<file path="config.mk">
export PLATFORM = asap7
export DESIGN_NAME = multi_digit_7seg_scan
export DESIGN_NICKNAME = d
export VERILOG_FILES = /design/src/rtl/multi_digit_7seg_scan.sv
export SDC_FILE = /design/constraint.sdc
export NUM_CORES = 1
export LEC_CHECK = 0
export BUFFER_PORTS_ARGS = -buffer_cell BUFx2_ASAP7_75t_R
export CAP_MARGIN = 20
export CORE_MARGIN = 2
export CORE_UTILIZATION = 45
export CORNER = WC
export DETAILED_ROUTE_END_ITERATION = 10
export GPL_ROUTABILITY_DRIVEN = 0
export PLACE_DENSITY = 0.68
export SETUP_SLACK_MARGIN = 20.0
export SLEW_MARGIN = 20
export SYNTH_ARGS = -nofsm -noshare
export SYNTH_HDL_FRONTEND = slang
export SYNTH_SLANG_ARGS = --single-unit
export TNS_END_PERCENT = 10
</file>
<file path="constraint.sdc">
# times in ps, capacitances in fF
create_clock -name clk_i -period 810 [get_ports clk_i]
set_clock_uncertainty 5 [all_clocks]
set_input_delay 40.5 -clock clk_i [delete_from_list [all_inputs] [get_ports clk_i]]
set_output_delay 40.5 -clock clk_i [all_outputs]
set_load 1 [all_outputs]
</file>
<file path="src/rtl/multi_digit_7seg_scan.sv">
// Time-multiplexed scanner for an N-digit 7-segment display.
// Each digit owns one slot of CLK_DIV cycles: a dark interval of DEAD_CYCLES
// against ghosting, then the pattern captured at the start of the lit phase.
// All outputs come from registers; nothing from the inputs reaches a pin
// without passing through a flop.
module multi_digit_7seg_scan #(
    parameter int N_DIGITS         = 4,
    parameter int CLK_DIV          = 50000,
    parameter int DEAD_CYCLES      = 16,
    parameter int DISPLAY_TYPE     = 0,
    parameter int DIGIT_ACTIVE_LOW = 0
) (
    input  logic                  clk_i,
    input  logic                  rst_ni,
    input  logic                  en_i,
    input  logic [8*N_DIGITS-1:0] seg7_i,
    output logic [7:0]            seg7_o,
    output logic [N_DIGITS-1:0]   dig_o,
    output logic                  frame_o
);

    localparam int CW = (CLK_DIV > 1) ? $clog2(CLK_DIV) : 1;
    localparam int IW = (N_DIGITS > 1) ? $clog2(N_DIGITS) : 1;

    localparam logic [CW-1:0]       CNT_LAST = CW'(CLK_DIV - 1);
    localparam logic [CW-1:0]       CNT_DEAD = CW'(DEAD_CYCLES);
    localparam logic [IW-1:0]       IDX_LAST = IW'(N_DIGITS - 1);
    localparam logic [7:0]          SEG_OFF  = (DISPLAY_TYPE != 0) ? 8'hFF : 8'h00;
    localparam logic [N_DIGITS-1:0] DIG_OFF  = (DIGIT_ACTIVE_LOW != 0) ?
                                               {N_DIGITS{1'b1}} : {N_DIGITS{1'b0}};

    typedef enum logic [1:0] {
        ST_IDLE,
        ST_DEAD,
        ST_ACTIVE
    } state_t;

    state_t              r_state;
    logic [CW-1:0]       r_cnt;
    logic [IW-1:0]       r_idx;
    logic [7:0]          r_seg;
    logic [N_DIGITS-1:0] r_dig;
    logic                r_frame;

    state_t              w_stateNext;
    logic [CW-1:0]       w_cntNext;
    logic [IW-1:0]       w_idxNext;
    logic                w_enterActive;
    logic                w_frameNext;
    logic [N_DIGITS-1:0] w_onehot;
    logic [N_DIGITS-1:0] w_digOn;
    logic [7:0]          w_pattern;

    // Next slot position: disable forces idle, a slot end wraps the counter
    // and moves on to the next digit, otherwise the counter walks the slot.
    always_comb begin
        w_stateNext = r_state;
        w_cntNext   = r_cnt;
        w_idxNext   = r_idx;
        if (!en_i) begin
            w_stateNext = ST_IDLE;
            w_cntNext   = '0;
            w_idxNext   = '0;
        end else if (r_state == ST_IDLE) begin
            w_cntNext   = '0;
            w_idxNext   = '0;
            w_stateNext = (DEAD_CYCLES == 0) ? ST_ACTIVE : ST_DEAD;
        end else if (r_cnt == CNT_LAST) begin
            w_cntNext   = '0;
            w_idxNext   = (r_idx == IDX_LAST) ? '0 : r_idx + 1'b1;
            w_stateNext = (DEAD_CYCLES == 0) ? ST_ACTIVE : ST_DEAD;
        end else begin
            w_cntNext   = r_cnt + 1'b1;
            w_stateNext = (w_cntNext >= CNT_DEAD) ? ST_ACTIVE : ST_DEAD;
        end
    end

    // Digit enable pattern, capture point and frame marker for the coming cycle.
    // A pattern is grabbed only when a lit phase begins, so mid-slot input
    // changes never tear the digit currently shown.
    always_comb begin
        w_onehot            = '0;
        w_onehot[w_idxNext] = 1'b1;
        w_digOn             = (DIGIT_ACTIVE_LOW != 0) ? ~w_onehot : w_onehot;
        w_pattern           = seg7_i[8*w_idxNext +: 8];
        w_enterActive       = (w_stateNext == ST_ACTIVE) &&
                              ((r_state != ST_ACTIVE) || (r_cnt == CNT_LAST));
        w_frameNext         = (w_stateNext != ST_IDLE) &&
                              (w_cntNext == '0) && (w_idxNext == '0);
    end

    // Scan state machine with registered display outputs.
    always_ff @(posedge clk_i or negedge rst_ni) begin
        if (!rst_ni) begin
            r_state <= ST_IDLE;
            r_cnt   <= '0;
            r_idx   <= '0;
            r_seg   <= SEG_OFF;
            r_dig   <= DIG_OFF;
            r_frame <= 1'b0;
        end else begin
            r_state <= w_stateNext;
            r_cnt   <= w_cntNext;
            r_idx   <= w_idxNext;
            r_frame <= w_frameNext;
            if (w_stateNext == ST_ACTIVE) begin
                r_dig <= w_digOn;
                if (w_enterActive) begin
                    r_seg <= w_pattern;
                end
            end else begin
                r_dig <= DIG_OFF;
                r_seg <= SEG_OFF;
            end
        end
    end

    assign seg7_o  = r_seg;
    assign dig_o   = r_dig;
    assign frame_o = r_frame;

endmodule
</file>
# [Word-level counts from Yosys, hierarchy flattened]
# Cells that the tools add are included.
[totals] regBits=33 latchBits=0 ram_bits=0 mem_bits_ro=0 out_inout_bits=13 wordCells=42 mem_count=0
[classes] addsub=2 multipliers=0 div_mod_pow=0 order_cmp=3 eq_ne=5 shift=1 muxes=16 bitwise=0 n_reduce_logical=9
[ops] cell="16-bit 2-to-1 mux" n=3
[ops] cell="32-bit by 6-bit indexed part select with 8-bit output" n=1
[ops] cell="16-bit by 1-bit adder with 16-bit output (second input constant)" n=1
[ops] cell="16-bit == test (second input constant)" n=1
[ops] cell="16-bit by 5-bit >= comparator with 1-bit output (second input constant)" n=1
[ops] cell="16-bit logical NOT" n=1
[ops] cell="2-bit 2-to-1 mux" n=8
[ops] cell="8-bit 2-to-1 mux" n=2
[ops] cell="2-bit == test (second input constant)" n=2
[ops] cell="1-bit logical AND" n=4
[ops] cell="2-bit logical NOT" n=2
[ops] cell="4-bit 2-to-1 mux" n=1
[ops] cell="2-bit inequality test (second input constant)" n=2
[ops] cell="2-bit by 3-bit < comparator with 1-bit output (second input constant)" n=1
[ops] cell="2-bit by 1-bit adder with 2-bit output (second input constant)" n=1
[ops] cell="1-bit demux with 2-bit select" n=1
[ops] cell="2-bit by 1-bit >= comparator with 1-bit output (second input constant)" n=1
[ops] cell="2-bit nonzero test" n=1
[ops] cell="1-bit logical OR" n=1
[ops] cell="1-bit 2-to-1 mux" n=1

# [Longest topological paths before layout]
# Gate-level depths: netlist (run 1).
[depth] ltp_word=10 ltp_mapped=11

# [Least setup slack after synthesis (run 1)]
# Ideal clock, no wire load.
[synth_timing] kind="register -> register" startpoint="register r_cnt[0]" endpoint="register r_seg[0], in the netlist seg7_o[0]" setup_ps=10.6 arrival_time_ps=582.6 required_ps=794.4 setup_slack_ps=211.8 path_stages_with_launch=12 path_buffers=4 synth_period_minus_slack_ps=598.2 path_cell_list="DFFASRHQNx1 BUFx6f OR5x1 BUFx6f OR3x2 OR4x1 AO221x1 OAI21x1 INVx2 BUFx6f OA211x2 BUFx6f"
[synth_via] elab_chain_len=9 elab_cells_between_ends=17
[synth_rtl] element="from (decl)" line_no="39" rtl="logic [CW-1:0] r_cnt;"
[synth_rtl] element="from (signal assigned)" line_no="103" rtl="r_cnt <= w_cntNext;"
[synth_rtl] element="16-bit by 1-bit adder with 16-bit output" line_no="73" rtl="w_cntNext = r_cnt + 1'b1;"
[synth_rtl] element="16-bit by 5-bit >= comparator with 1-bit output" line_no="74" rtl="w_stateNext = (w_cntNext >= CNT_DEAD) ? ST_ACTIVE : ST_DEAD;"
[synth_rtl] element="2-bit 2-to-1 mux" line_no="74"
[synth_rtl] element="2-bit 2-to-1 mux (*)" line_no="68" rtl="end else if (r_cnt == CNT_LAST) begin"
[synth_rtl] element="2-bit 2-to-1 mux (*)" line_no="64" rtl="end else if (r_state == ST_IDLE) begin"
[synth_rtl] element="2-bit 2-to-1 mux (*)" line_no="60" rtl="if (!en_i) begin"
[synth_rtl] element="via w_stateNext[1]" line_no="45" rtl="state_t w_stateNext;"
[synth_rtl] element="2-bit == test (*)" line_no="86, 106"
[synth_rtl] element="1-bit logical AND" line_no="86" rtl="w_enterActive = (w_stateNext == ST_ACTIVE) &&"
[synth_rtl] element="2-bit inequality test (no source line)"
[synth_rtl] element="to (signal assigned)" line_no="109" rtl="r_seg <= w_pattern;"
[synth_rtl] element="to (decl)" line_no="41" rtl="logic [7:0] r_seg;"
# The timed path passes the listed nets; every way through them passes the cells marked *. The select of a mux whose other input is x is not followed.
# A chain may end at the register's enable or synchronous reset.

# [Final worst setup path (run 1)]
[layout_timing] startpoint="register r_cnt[0]" endpoint="register r_seg[3], in the netlist seg7_o[3]"
[layout_via] elab_chain_len=9 elab_cells_between_ends=17
[layout_rtl] element="16-bit by 1-bit adder with 16-bit output" line_no="73"
[layout_rtl] element="16-bit by 5-bit >= comparator with 1-bit output" line_no="74"
[layout_rtl] element="2-bit 2-to-1 mux" line_no="74"
[layout_rtl] element="2-bit 2-to-1 mux" line_no="68"
[layout_rtl] element="2-bit 2-to-1 mux" line_no="64"
[layout_rtl] element="2-bit 2-to-1 mux" line_no="60"
[layout_rtl] element="2-bit == test" line_no="86, 106"
[layout_rtl] element="1-bit logical AND" line_no="86"
[layout_rtl] element="2-bit inequality test (no source line)"
# Several ways; a longest one is shown, not always the timed one. The select of a mux whose other input is x is not followed.

==> out/qor.yml, run 1 <==
logic_synthesis:
  syn_area_um2: 32.38
  synth_comb_area_leader: "simple AND/OR/NAND/NOR gates"
  synth.top_cell.area_share_pct: 38.63
  ys_seq_elements: 33
  netlist_top_cells_area: "DFFASRHQNx1 (39%), AND3x1 (7.3%), OA21x2 (6.0%), NAND2x1 (5.1%), AND2x2 (4.3%)"
  synthAdderAreaFrac_pct: 0
  synth_xor_area_share_pct: 2.476
  avgSynthCellArea_um2: 0.1372
  ys_seq_area_share_pct: 38.63
  synthSimpleGateAreaFrac_pct: 28.95
  syn_inst: 236
  yosysWarnings: 1
  synth_top_area_cell: "DFFASRHQNx1"
  synth-compound-area-share_pct: 19.45
  synth.distinct_cells: 33
global_route:
  overflow: 0
  grt_max_degree: 34
  track_usage_pct: 5.329
  grt_pass1_vias: 2180
  grt_pass1_wl_mm: 1.056
finish:
  n_antenna_cell: 0
  final_common_cell: "BUFx2"
  area_delta_synth_final_pct: 16.61
  final_nets: 338
  layout_common_cells: "BUFx2 (54), DFFASRHQNx1 (33), TIEHIx1 (33)"
  drive_gt1_share_pct: 38.49
worst_setup_path:
  start_kind: "flip-flop"
  worstPathRequired_ps: 878
  endpoint_kind: "flip-flop"
  r2r-end: "seg7_o[3]$_DFFE_PN0P_"
  cp_max_fo: 11
  critPathArrivalTime_ps: 682
  path_class: "flip-flop to flip-flop"
  r2r_start: "r_cnt[0]$_DFF_PN0_"
  reg2reg_slack_ps: 197
  r2r_cells: 7
floorplan:
  die_w_um: 12.48
  die_h_um: 12.48
  core_um2: 68.23
  num_rows: 30
  die_area_um2: 155.8
  io_pins: 48
  initial_utilization_pct: 47.46
clocking:
  clock_latency_ps: 77
  postCtsSetupRepairBufs: 0
  root_buffer: "BUFx2"
  cts_hold_buf: 2
  tritoncts: "built"
  clk_pin_slew_ps: 51
  clock_sinks: 33
  cts_max_level: 2
  post_cts_resized: 0
  cts_made_buffers: 5
  cts_buffer_depth: 2
place:
  port_buffers: 47
  hpwlAfterDp_um: 525.5
  pre_cts_slack_ps: 205.1
timing:
  relSlewSlack_pct: 32.74
  timing.final.crit_share_pct: 75.70
  setup_slack_ps: 196.8
  finalSetupViolCount: 0
  finalHoldViolations: 0
  period_minus_slack_ps: 613.2
  worstMarginPinSlew_ps: 215.2
  maxSlewViolCount: 0
  timing.setup.tns_ps: 0
  fmax_ghz: 1.631
  grt_setup_unrepaired: "no"
worst_hold_path:
  hold_end: "frame_o$_DFF_PN0_"
  min_path_cells: 3
  min-delay-start: "en_i"
  hp-class: "input pin to flip-flop"
drt:
  first_pass_iters: 4
  wirelength_um: 681
  num_vias: 2361
  wl_per_cell_um: 1.871
  initialDrtViolationCount: 72
  drtAntennaViolNets: 0
  drc: 0
  viasPerCell: 6.486
run:
  maxCapViolations: 0
power_and_ir_drop:
  power_density_nw_per_um2: 1482
  ir_drop_mv: 0.5828
  leakage_nw: 391.4
run_status:
  status: "finished, final reports clean"
-- logic make-up after synthesis --
group / after synthesis
AND/OR/NAND/NOR: 99
AO/OA/AOI/OAI: 51
buffers and inverters: 47
flip-flops: 33
XOR/XNOR: 5
other: 1
-- worst max-delay path: stages (launching register included) --
cell and delay, ps:
DFFASRHQNx1 137, OR5x1 117, OR3x2 82, OR4x1 62, AO221x1 56, OAI21x1 41, INVx2 42, OA211x2 66
-- flip-flops by register name (all words and copies together), names as in the netlist --
register  cells
r_cnt        16
seg7_o        8
dig_o         4
r_idx         2
r_state       2
frame_o       1
-- per-stage QoR --
stage | std cells | total power [mW] | utilization [%] | hold WS, ps | cell area, um2
6_report | 364 | 0.05595 | 55.34 | 12.08 | 37.76
5_1_grt | 364 | 0.05835 | 55.34 | 6.996 | 37.76
4_1_cts | 364 | 0.05662 | 55.34 | 9.509 | 37.76
3_5_place_dp | 354 | 0.02948 | 53.87 | 77.79 | 36.76
3_3_place_gp | 354 | 0.02944 | 53.87 | 77.83 | 36.76
2_1_floorplan | 268 | 0.02639 | - | 7.252 | 33.78
-- routing by layer --
metal | global-route usage [%] | routed length (um)
M7 | 0 | 0
M6 | 0 | 0
M5 | 1.787 | 33
M4 | 1.614 | 60
M3 | 10.83 | 320
M2 | 11.62 | 266
-- cell type report --
type                            instances  area [um2]
Fill cell                             402       30.47
Multi-Input combinational cell        155       16.48
Sequential cell                        33       12.51
Timing Repair Buffer                   49       3.572
Tap cell                               60       1.750
Tie cell                               33       1.443
Inverter                               26       1.152
Clock buffer                            7      0.7727
Clock inverter                          1     0.08748
-- cell usage after synthesis (all sizes together) --
master,number
NAND2,19
NOR3,3
AO221,8
OA211,9
AND4,3
AND3,27
XNOR2,1
AND2,16
XOR2,4
OA31,2
AO31,2
OR3,10
OAI21,7
AND5,2
AO21,2
NAND3,2
INV,26
OR5,3
DFFASRHQN,33
AO22,1
OR2,4
OR4,7
OA21,19
AO32,1
BUF,21
TIEHI,1
NOR2,3
-- worst max path at each step --
stage | from | to | cells past startpoint
floorplan | r_cnt[0]$_DFF_PN0_ | seg7_o[0]$_DFFE_PN0P_ | 11
global placement | r_cnt[0]$_DFF_PN0_ | seg7_o[1]$_DFFE_PN0P_ | 7
detailed placement | r_cnt[0]$_DFF_PN0_ | seg7_o[3]$_DFFE_PN0P_ | 7
CTS | r_cnt[0]$_DFF_PN0_ | seg7_o[4]$_DFFE_PN0P_ | 7
global route | r_cnt[0]$_DFF_PN0_ | seg7_o[5]$_DFFE_PN0P_ | 7
finish | r_cnt[0]$_DFF_PN0_ | seg7_o[3]$_DFFE_PN0P_ | 7
-- power by group --
| part | leakage [nW] | total (mW) | internal, mW | switching [mW] |
|---|---|---|---|---|
| sequential | 60.6 | 0.0214 | 0.0211 | 0.000288 |
| clock | 14.6 | 0.0271 | 0.0135 | 0.0135 |
| combinational | 316 | 0.00744 | 0.00362 | 0.00350 |
No activity file was read; power rests on OpenSTA's default activity.
==> run 2: changes to the inputs <==
==> constraint.sdc (replaced) <==
# times in ps, capacitances in fF
create_clock -name clk_i -period 601 [get_ports clk_i]
set_clock_uncertainty 5 [all_clocks]
set_input_delay 30.05 -clock clk_i [delete_from_list [all_inputs] [get_ports clk_i]]
set_output_delay 30.05 -clock clk_i [all_outputs]
set_load 1 [all_outputs]
==> run 2 against run 1 <==
Against the previous run:
- register-to-register slack got worse by 160 ps
- power rose by 35%
- non-clock buffer count rose by 11
- sequential cell count did not move
- first-iteration DRC count rose by 65%
- combinational power rose by 40%
- final cell count rose by 3.0%
- core utilization rose by 1.2 points
- clock-buffer cell count did not move
- sequential power rose by 34%
- routed wire length rose by 3.5%
- critical path type unchanged
- largest power group unchanged
- highest routed layer unchanged
==> out/qor.yml, run 2 (synthesis results as in run 1) <==
drt:
  num_vias: 2464  # was 2,361
  drtAntennaViolNets: 0  # unchanged
  viasPerCell: 6.571  # was 6.486
  first_pass_iters: 2  # was 4
  initialDrtViolationCount: 119  # was 72
  wl_per_cell_um: 1.880  # was 1.871 um
  wirelength_um: 705  # was 681 um
  drc: 0  # unchanged
timing:
  relSlewSlack_pct: 29.48  # was 32.74%
  maxSlewViolCount: 0  # unchanged
  finalSetupViolCount: 0  # unchanged
  grt_setup_unrepaired: "no"  # unchanged
  fmax_ghz: 1.773  # was 1.631 GHz
  finalHoldViolations: 0  # unchanged
  worstMarginPinSlew_ps: 225.7  # was 215.2 ps
  period_minus_slack_ps: 564.1  # was 613.2 ps
  timing.final.crit_share_pct: 93.86  # was 75.70%
  timing.setup.tns_ps: 0  # unchanged
floorplan:
  core_um2: 68.23  # unchanged
  die_h_um: 12.48  # unchanged
  initial_utilization_pct: 47.46  # unchanged
  num_rows: 30  # unchanged
  die_w_um: 12.48  # unchanged
  die_area_um2: 155.8  # unchanged
  io_pins: 48  # unchanged
worst_setup_path:
  startpoint: "r_cnt[3]$_DFF_PN0_"  # was r_cnt[0]$_DFF_PN0_
  crit_path_end: "seg7_o[7]$_DFFE_PN0P_"  # was seg7_o[3]$_DFFE_PN0P_
  r2r-end: "seg7_o[7]$_DFFE_PN0P_"  # was seg7_o[3]$_DFFE_PN0P_
  worstPathRequired_ps: 669  # was 878 ps
  reg2reg_slack_ps: 37  # was 197 ps
  critPathArrivalTime_ps: 632  # was 682 ps
  r2r_start: "r_cnt[3]$_DFF_PN0_"  # was r_cnt[0]$_DFF_PN0_
  r2r_cells: 7  # unchanged
  path_class: "flip-flop to flip-flop"  # unchanged
  endpoint_kind: "flip-flop"  # unchanged
  cp_max_fo: 11  # unchanged
  start_kind: "flip-flop"  # unchanged
clocking:
  postCtsSetupRepairBufs: 0  # unchanged
  cts_made_buffers: 5  # unchanged
  cts_hold_buf: 3  # was 2
  clk_pin_slew_ps: 58  # was 51 ps
  clock_sinks: 33  # unchanged
  cts_buffer_depth: 2  # unchanged
  cts_max_level: 2  # unchanged
  clock_latency_ps: 80  # was 77 ps
  tritoncts: "built"  # unchanged
  post_cts_resized: 0  # unchanged
  root_buffer: "BUFx2"  # unchanged
power_and_ir_drop:
  total_power_mw: 0.07571  # was 0.05595 mW
  power_density_nw_per_um2: 1963  # was 1482 nW/um2
  ir_drop_mv: 0.6762  # was 0.5828 mV
  leakage_nw: 407.2  # was 391.4 nW
finish:
  largest_reg_flops: 16  # unchanged
  final_nets: 349  # was 338
  area_delta_synth_final_pct: 19.09  # was 16.61%
  multi_input_area_um2: 16.48  # unchanged
  final_common_cell: "BUFx2"  # unchanged
  fill_cells: 411  # was 402
  top_register: "r_cnt"  # unchanged
  layout_common_cells: "BUFx2 (65), DFFASRHQNx1 (33), TIEHIx1 (33)"  # was BUFx2 (54), DFFASRHQNx1 (33), TIEHIx1 (33)
  drive_gt1_share_pct: 40.63  # was 38.49%
  stdcell_area_um2: 38.56  # was 37.76 um2
  n_antenna_cell: 0  # unchanged
  seq_area_um2: 12.51  # unchanged
run:
  maxCapViolations: 0  # unchanged
worst_hold_path:
  hp-class: "input pin to async pin"  # was input pin to flip-flop
place:
  port_buffers: 47  # unchanged
  dpl_cell_area_um2: 37.41  # was 36.76 um2
  hpwlAfterDp_um: 529.3  # was 525.5 um
run_status:
  status: "finished, final reports clean"  # unchanged
global_route:
  track_usage_pct: 5.463  # was 5.329%
  grt_pass1_vias: 2318  # was 2,180
  overflow: 0  # unchanged
  grt_pass1_wl_mm: 1.094  # was 1.056 mm
  grt_max_degree: 34  # unchanged
-- run 2: changes by cell type in the layout (fill, tap and decap cells not counted) --
cell / delta
BUFx2: +11
-- run 2: stage by stage --
stage	setup slack, ps	hold WS [ps]	instances	util [%]
after global routing	20.17	6.925	375	56.52
after floorplan	2.788	-3.198	268	-
after detailed placement	45.92	66.94	363	54.83
after CTS	38.64	0.09379	374	56.41
after global placement	49.66	66.30	363	54.83
final	36.89	1.241	375	56.52
-- run 2: worst min path at each step --
| stage | cells after the start | endpoint | slack (ps) |
|---|---|---|---|
| CTS | 3 | frame_o$_DFF_PN0_ | 0.09 |
| floorplan | 0 | dig_o[0]$_DFF_PN0_ | -3 |
| finish | 2 | dig_o[1]$_DFF_PN0_ | 1 |
| global route | 2 | seg7_o[3]$_DFFE_PN0P_ | 7 |
| detailed placement | 2 | r_cnt[1]$_DFF_PN0_ | 67 |
| global placement | 2 | r_cnt[1]$_DFF_PN0_ | 66 |
-- run 2: worst max-delay path, cell delays in order, from the launching register on --
cell and delay [ps]:
DFFASRHQNx1 117, OR5x1 110, OR3x2 82, OR4x1 62
AO221x1 57, OAI21x1 29, INVx2 34, OA211x2 63
-- run 2: area by class of cell --
type	instances	share of cell area [%]
Inverter	26	2.987
Multi-Input combinational cell	155	42.72
Clock inverter	1	0.2268
Tap cell	60	4.537
Tie cell	33	3.743
Timing Repair Buffer	60	11.34
Clock buffer	7	2.004
Sequential cell	33	32.44
-- run 2: layer usage --
layer,GRT usage (%),routed length [um],vias to the layer above
M1,-,-,942
M2,12.53,279,1362
M3,10.81,322,131
M4,1.432,69,29
M5,1.760,33,0
M6,0,0,0
M7,0,0,-
-- run 2: report_power, final --
part	internal (mW)	switching, mW	total [mW]
clock	0.0182	0.0184	0.0366
combinational	0.00512	0.00498	0.0104
sequential	0.0284	0.000186	0.0287
total	0.0518	0.0235	0.0757
==> run 3: changes to the inputs <==
--- a/config.mk
+++ b/config.mk
@@ -12,6 +12,7 @@
 export CORNER = WC
 export DETAILED_ROUTE_END_ITERATION = 10
 export GPL_ROUTABILITY_DRIVEN = 0
+export HOLD_SLACK_MARGIN = 2.0
 export PLACE_DENSITY = 0.68
 export SETUP_SLACK_MARGIN = 20.0
 export SLEW_MARGIN = 20
==> run 3 against run 2 <==
Against the previous run:
- critical endpoint unchanged
- critical path depth unchanged
- sequential cell count unchanged
- worst setup slack got worse by 0.78 ps
- highest routed layer unchanged
- core utilization unchanged
- global-route usage about the same
- die area unchanged
- sequential power about the same
- fmax shrank 0.14%
- register-to-register slack about the same
- largest power group unchanged
- combinational power is essentially flat
==> out/qor.yml, run 3 (synthesis results as in run 1) <==
run_status:
  status: "finished, final reports clean"  # unchanged
worst_hold_path:
  hp-class: "input pin to async pin"  # unchanged
worst_setup_path:
  worstPathRequired_ps: 669  # about the same
  path_class: "flip-flop to flip-flop"  # unchanged
  cp_max_fo: 11  # unchanged
  worstPathCellList: "OR5x1 -> OR3x2 -> OR4x1 -> AO221x1 -> OAI21x1 -> INVx2 -> OA211x2"  # unchanged
  crit_path_top_delay_cell: "DFFASRHQNx1"  # unchanged
  max_stage_delay_ps: 117  # about the same
  reg2reg_slack_ps: 36  # was 37 ps
  endpoint_kind: "flip-flop"  # unchanged
  critPathArrivalTime_ps: 633  # was 632 ps
  start_kind: "flip-flop"  # unchanged
drt:
  drtAntennaViolNets: 0  # unchanged
  viasPerCell: 6.397  # was 6.571
  num_vias: 2399  # was 2,464
  initialDrtViolationCount: 106  # was 119
  drc: 0  # unchanged
  first_pass_iters: 3  # was 2
  wirelength_um: 699  # was 705 um
  wl_per_cell_um: 1.864  # was 1.880 um
global_route:
  overflow: 0  # unchanged
  grt_pass1_wl_mm: 1.091  # was 1.094 mm
  grt_max_degree: 34  # unchanged
  track_usage_pct: 5.445  # was 5.463%
  grt_pass1_vias: 2315  # was 2,318
floorplan:
  num_rows: 30  # unchanged
  die_h_um: 12.48  # unchanged
  die_w_um: 12.48  # unchanged
  io_pins: 48  # unchanged
  die_area_um2: 155.8  # unchanged
  initial_utilization_pct: 47.46  # unchanged
  core_um2: 68.23  # unchanged
power_and_ir_drop:
  leakage_nw: 407.2  # unchanged
  ir_drop_mv: 0.6759  # was 0.6762 mV
  power_density_nw_per_um2: 1961  # was 1963 nW/um2
timing:
  worstMarginPinSlew_ps: 224.1  # was 225.7 ps
  fmax_ghz: 1.770  # was 1.773 GHz
  maxSlewViolCount: 0  # unchanged
  timing.final.crit_share_pct: 93.99  # was 93.86%
  timing.setup.tns_ps: 0  # unchanged
  finalSetupViolCount: 0  # unchanged
  relSlewSlack_pct: 29.96  # was 29.48%
  finalHoldViolations: 0  # unchanged
  grt_setup_unrepaired: "no"  # unchanged
  period_minus_slack_ps: 564.9  # was 564.1 ps
clocking:
  clock_sinks: 33  # unchanged
  cts_made_buffers: 5  # unchanged
  tritoncts: "built"  # unchanged
  post_cts_resized: 0  # unchanged
  root_buffer: "BUFx2"  # unchanged
  clk_pin_slew_ps: 57  # was 58 ps
  cts_max_level: 2  # unchanged
  clock_latency_ps: 80  # about the same
  cts_buffer_depth: 2  # unchanged
finish:
  drive_gt1_share_pct: 40.63  # unchanged
  n_antenna_cell: 0  # unchanged
  fill_cells: 411  # unchanged
  final_nets: 349  # unchanged
  stdcell_count: 375  # unchanged
  largest_reg_flops: 16  # unchanged
  layout_common_cells: "BUFx2 (65), DFFASRHQNx1 (33), TIEHIx1 (33)"  # unchanged
  final_common_cell: "BUFx2"  # unchanged
  final_util_pct: 56.52  # unchanged
  area_delta_synth_final_pct: 19.09  # unchanged
  top_register: "r_cnt"  # unchanged
run:
  maxCapViolations: 0  # unchanged
place:
  port_buffers: 47  # unchanged
  hpwlAfterDp_um: 529.3  # unchanged
  dp.cells: 363  # unchanged
[run 3: cell counts in the layout (fill, tap and decap cells not counted)]
No cell type changed its count.
[run 3: report_power, final]
group | leakage, nW | total, mW | internal [mW] | switching [mW]
Combinational | 332 | 0.0104 | 0.00512 | 0.00496
Clock | 14.6 | 0.0365 | 0.0182 | 0.0183
Sequential | 60.6 | 0.0287 | 0.0284 | 0.000186
Total | 407 | 0.0756 | 0.0518 | 0.0234
[run 3: stage by stage]
step           setup slack (ps)  hold slack (ps)  area (um2)  power (mW)
6_report                  36.11            3.852       38.56     0.07562
3_3_place_gp              49.66            66.30       37.41     0.03966
2_1_floorplan             2.788           -3.198       33.78     0.03543
4_1_cts                   38.64            5.847       38.56     0.07604
5_1_grt                   20.17            6.925       38.56     0.07871
3_5_place_dp              45.92            66.94       37.41     0.03974
[run 3: path summary, 6_finish.rpt]
| path | start | cells past startpoint | endpoint |
|---|---|---|---|
| worst max-delay path | r_cnt[3]$_DFF_PN0_ | 7 | seg7_o[7]$_DFFE_PN0P_ |
| worst min-delay path | rst_ni | 2 | dig_o[1]$_DFF_PN0_ |
| worst max register to register | r_cnt[3]$_DFF_PN0_ | 7 | seg7_o[7]$_DFFE_PN0P_ |
| worst min register to register | r_cnt[7]$_DFF_PN0_ | 2 | r_cnt[7]$_DFF_PN0_ |
| max in group asynchronous | rst_ni | 2 | r_cnt[13]$_DFF_PN0_ |
| min in group clk_i | seg7_i[18] | 4 | seg7_o[2]$_DFFE_PN0P_ |
[run 3: metal layers]
layer / GRT usage, % / routed length, um
M7: 0 / 0
M6: 0 / 0
M5: 1.760 / 32
M4: 1.432 / 66
M3: 10.81 / 322
M2: 12.44 / 278
[run 3: area by class of cell]
class                      instances  area, um2  area share [%]
clock buffer                       7     0.7727           2.004
clock inverter                     1    0.08748          0.2268
inverter                          26      1.152           2.987
multi-input combinational        155      16.48           42.72
sequential                        33      12.51           32.44
tap                               60      1.750           4.537
tie                               33      1.443           3.743
timing repair buffer              60      4.374           11.34
[run 3: timing repair]
item | CTS | global route
hold endpoints to repair | 37 | 0
setup buffers | 0 | 0
hold buffers | 4 | 0
[run 3: worst max-delay path: cells and delay by family (launching register included)]
kind | cells | cell delay (ps)
AOI/OAI and AO/OA | 3 | 148
buffers and inverters | 1 | 34
and+or+nand+nor | 3 | 255
DFF | 1 | 117
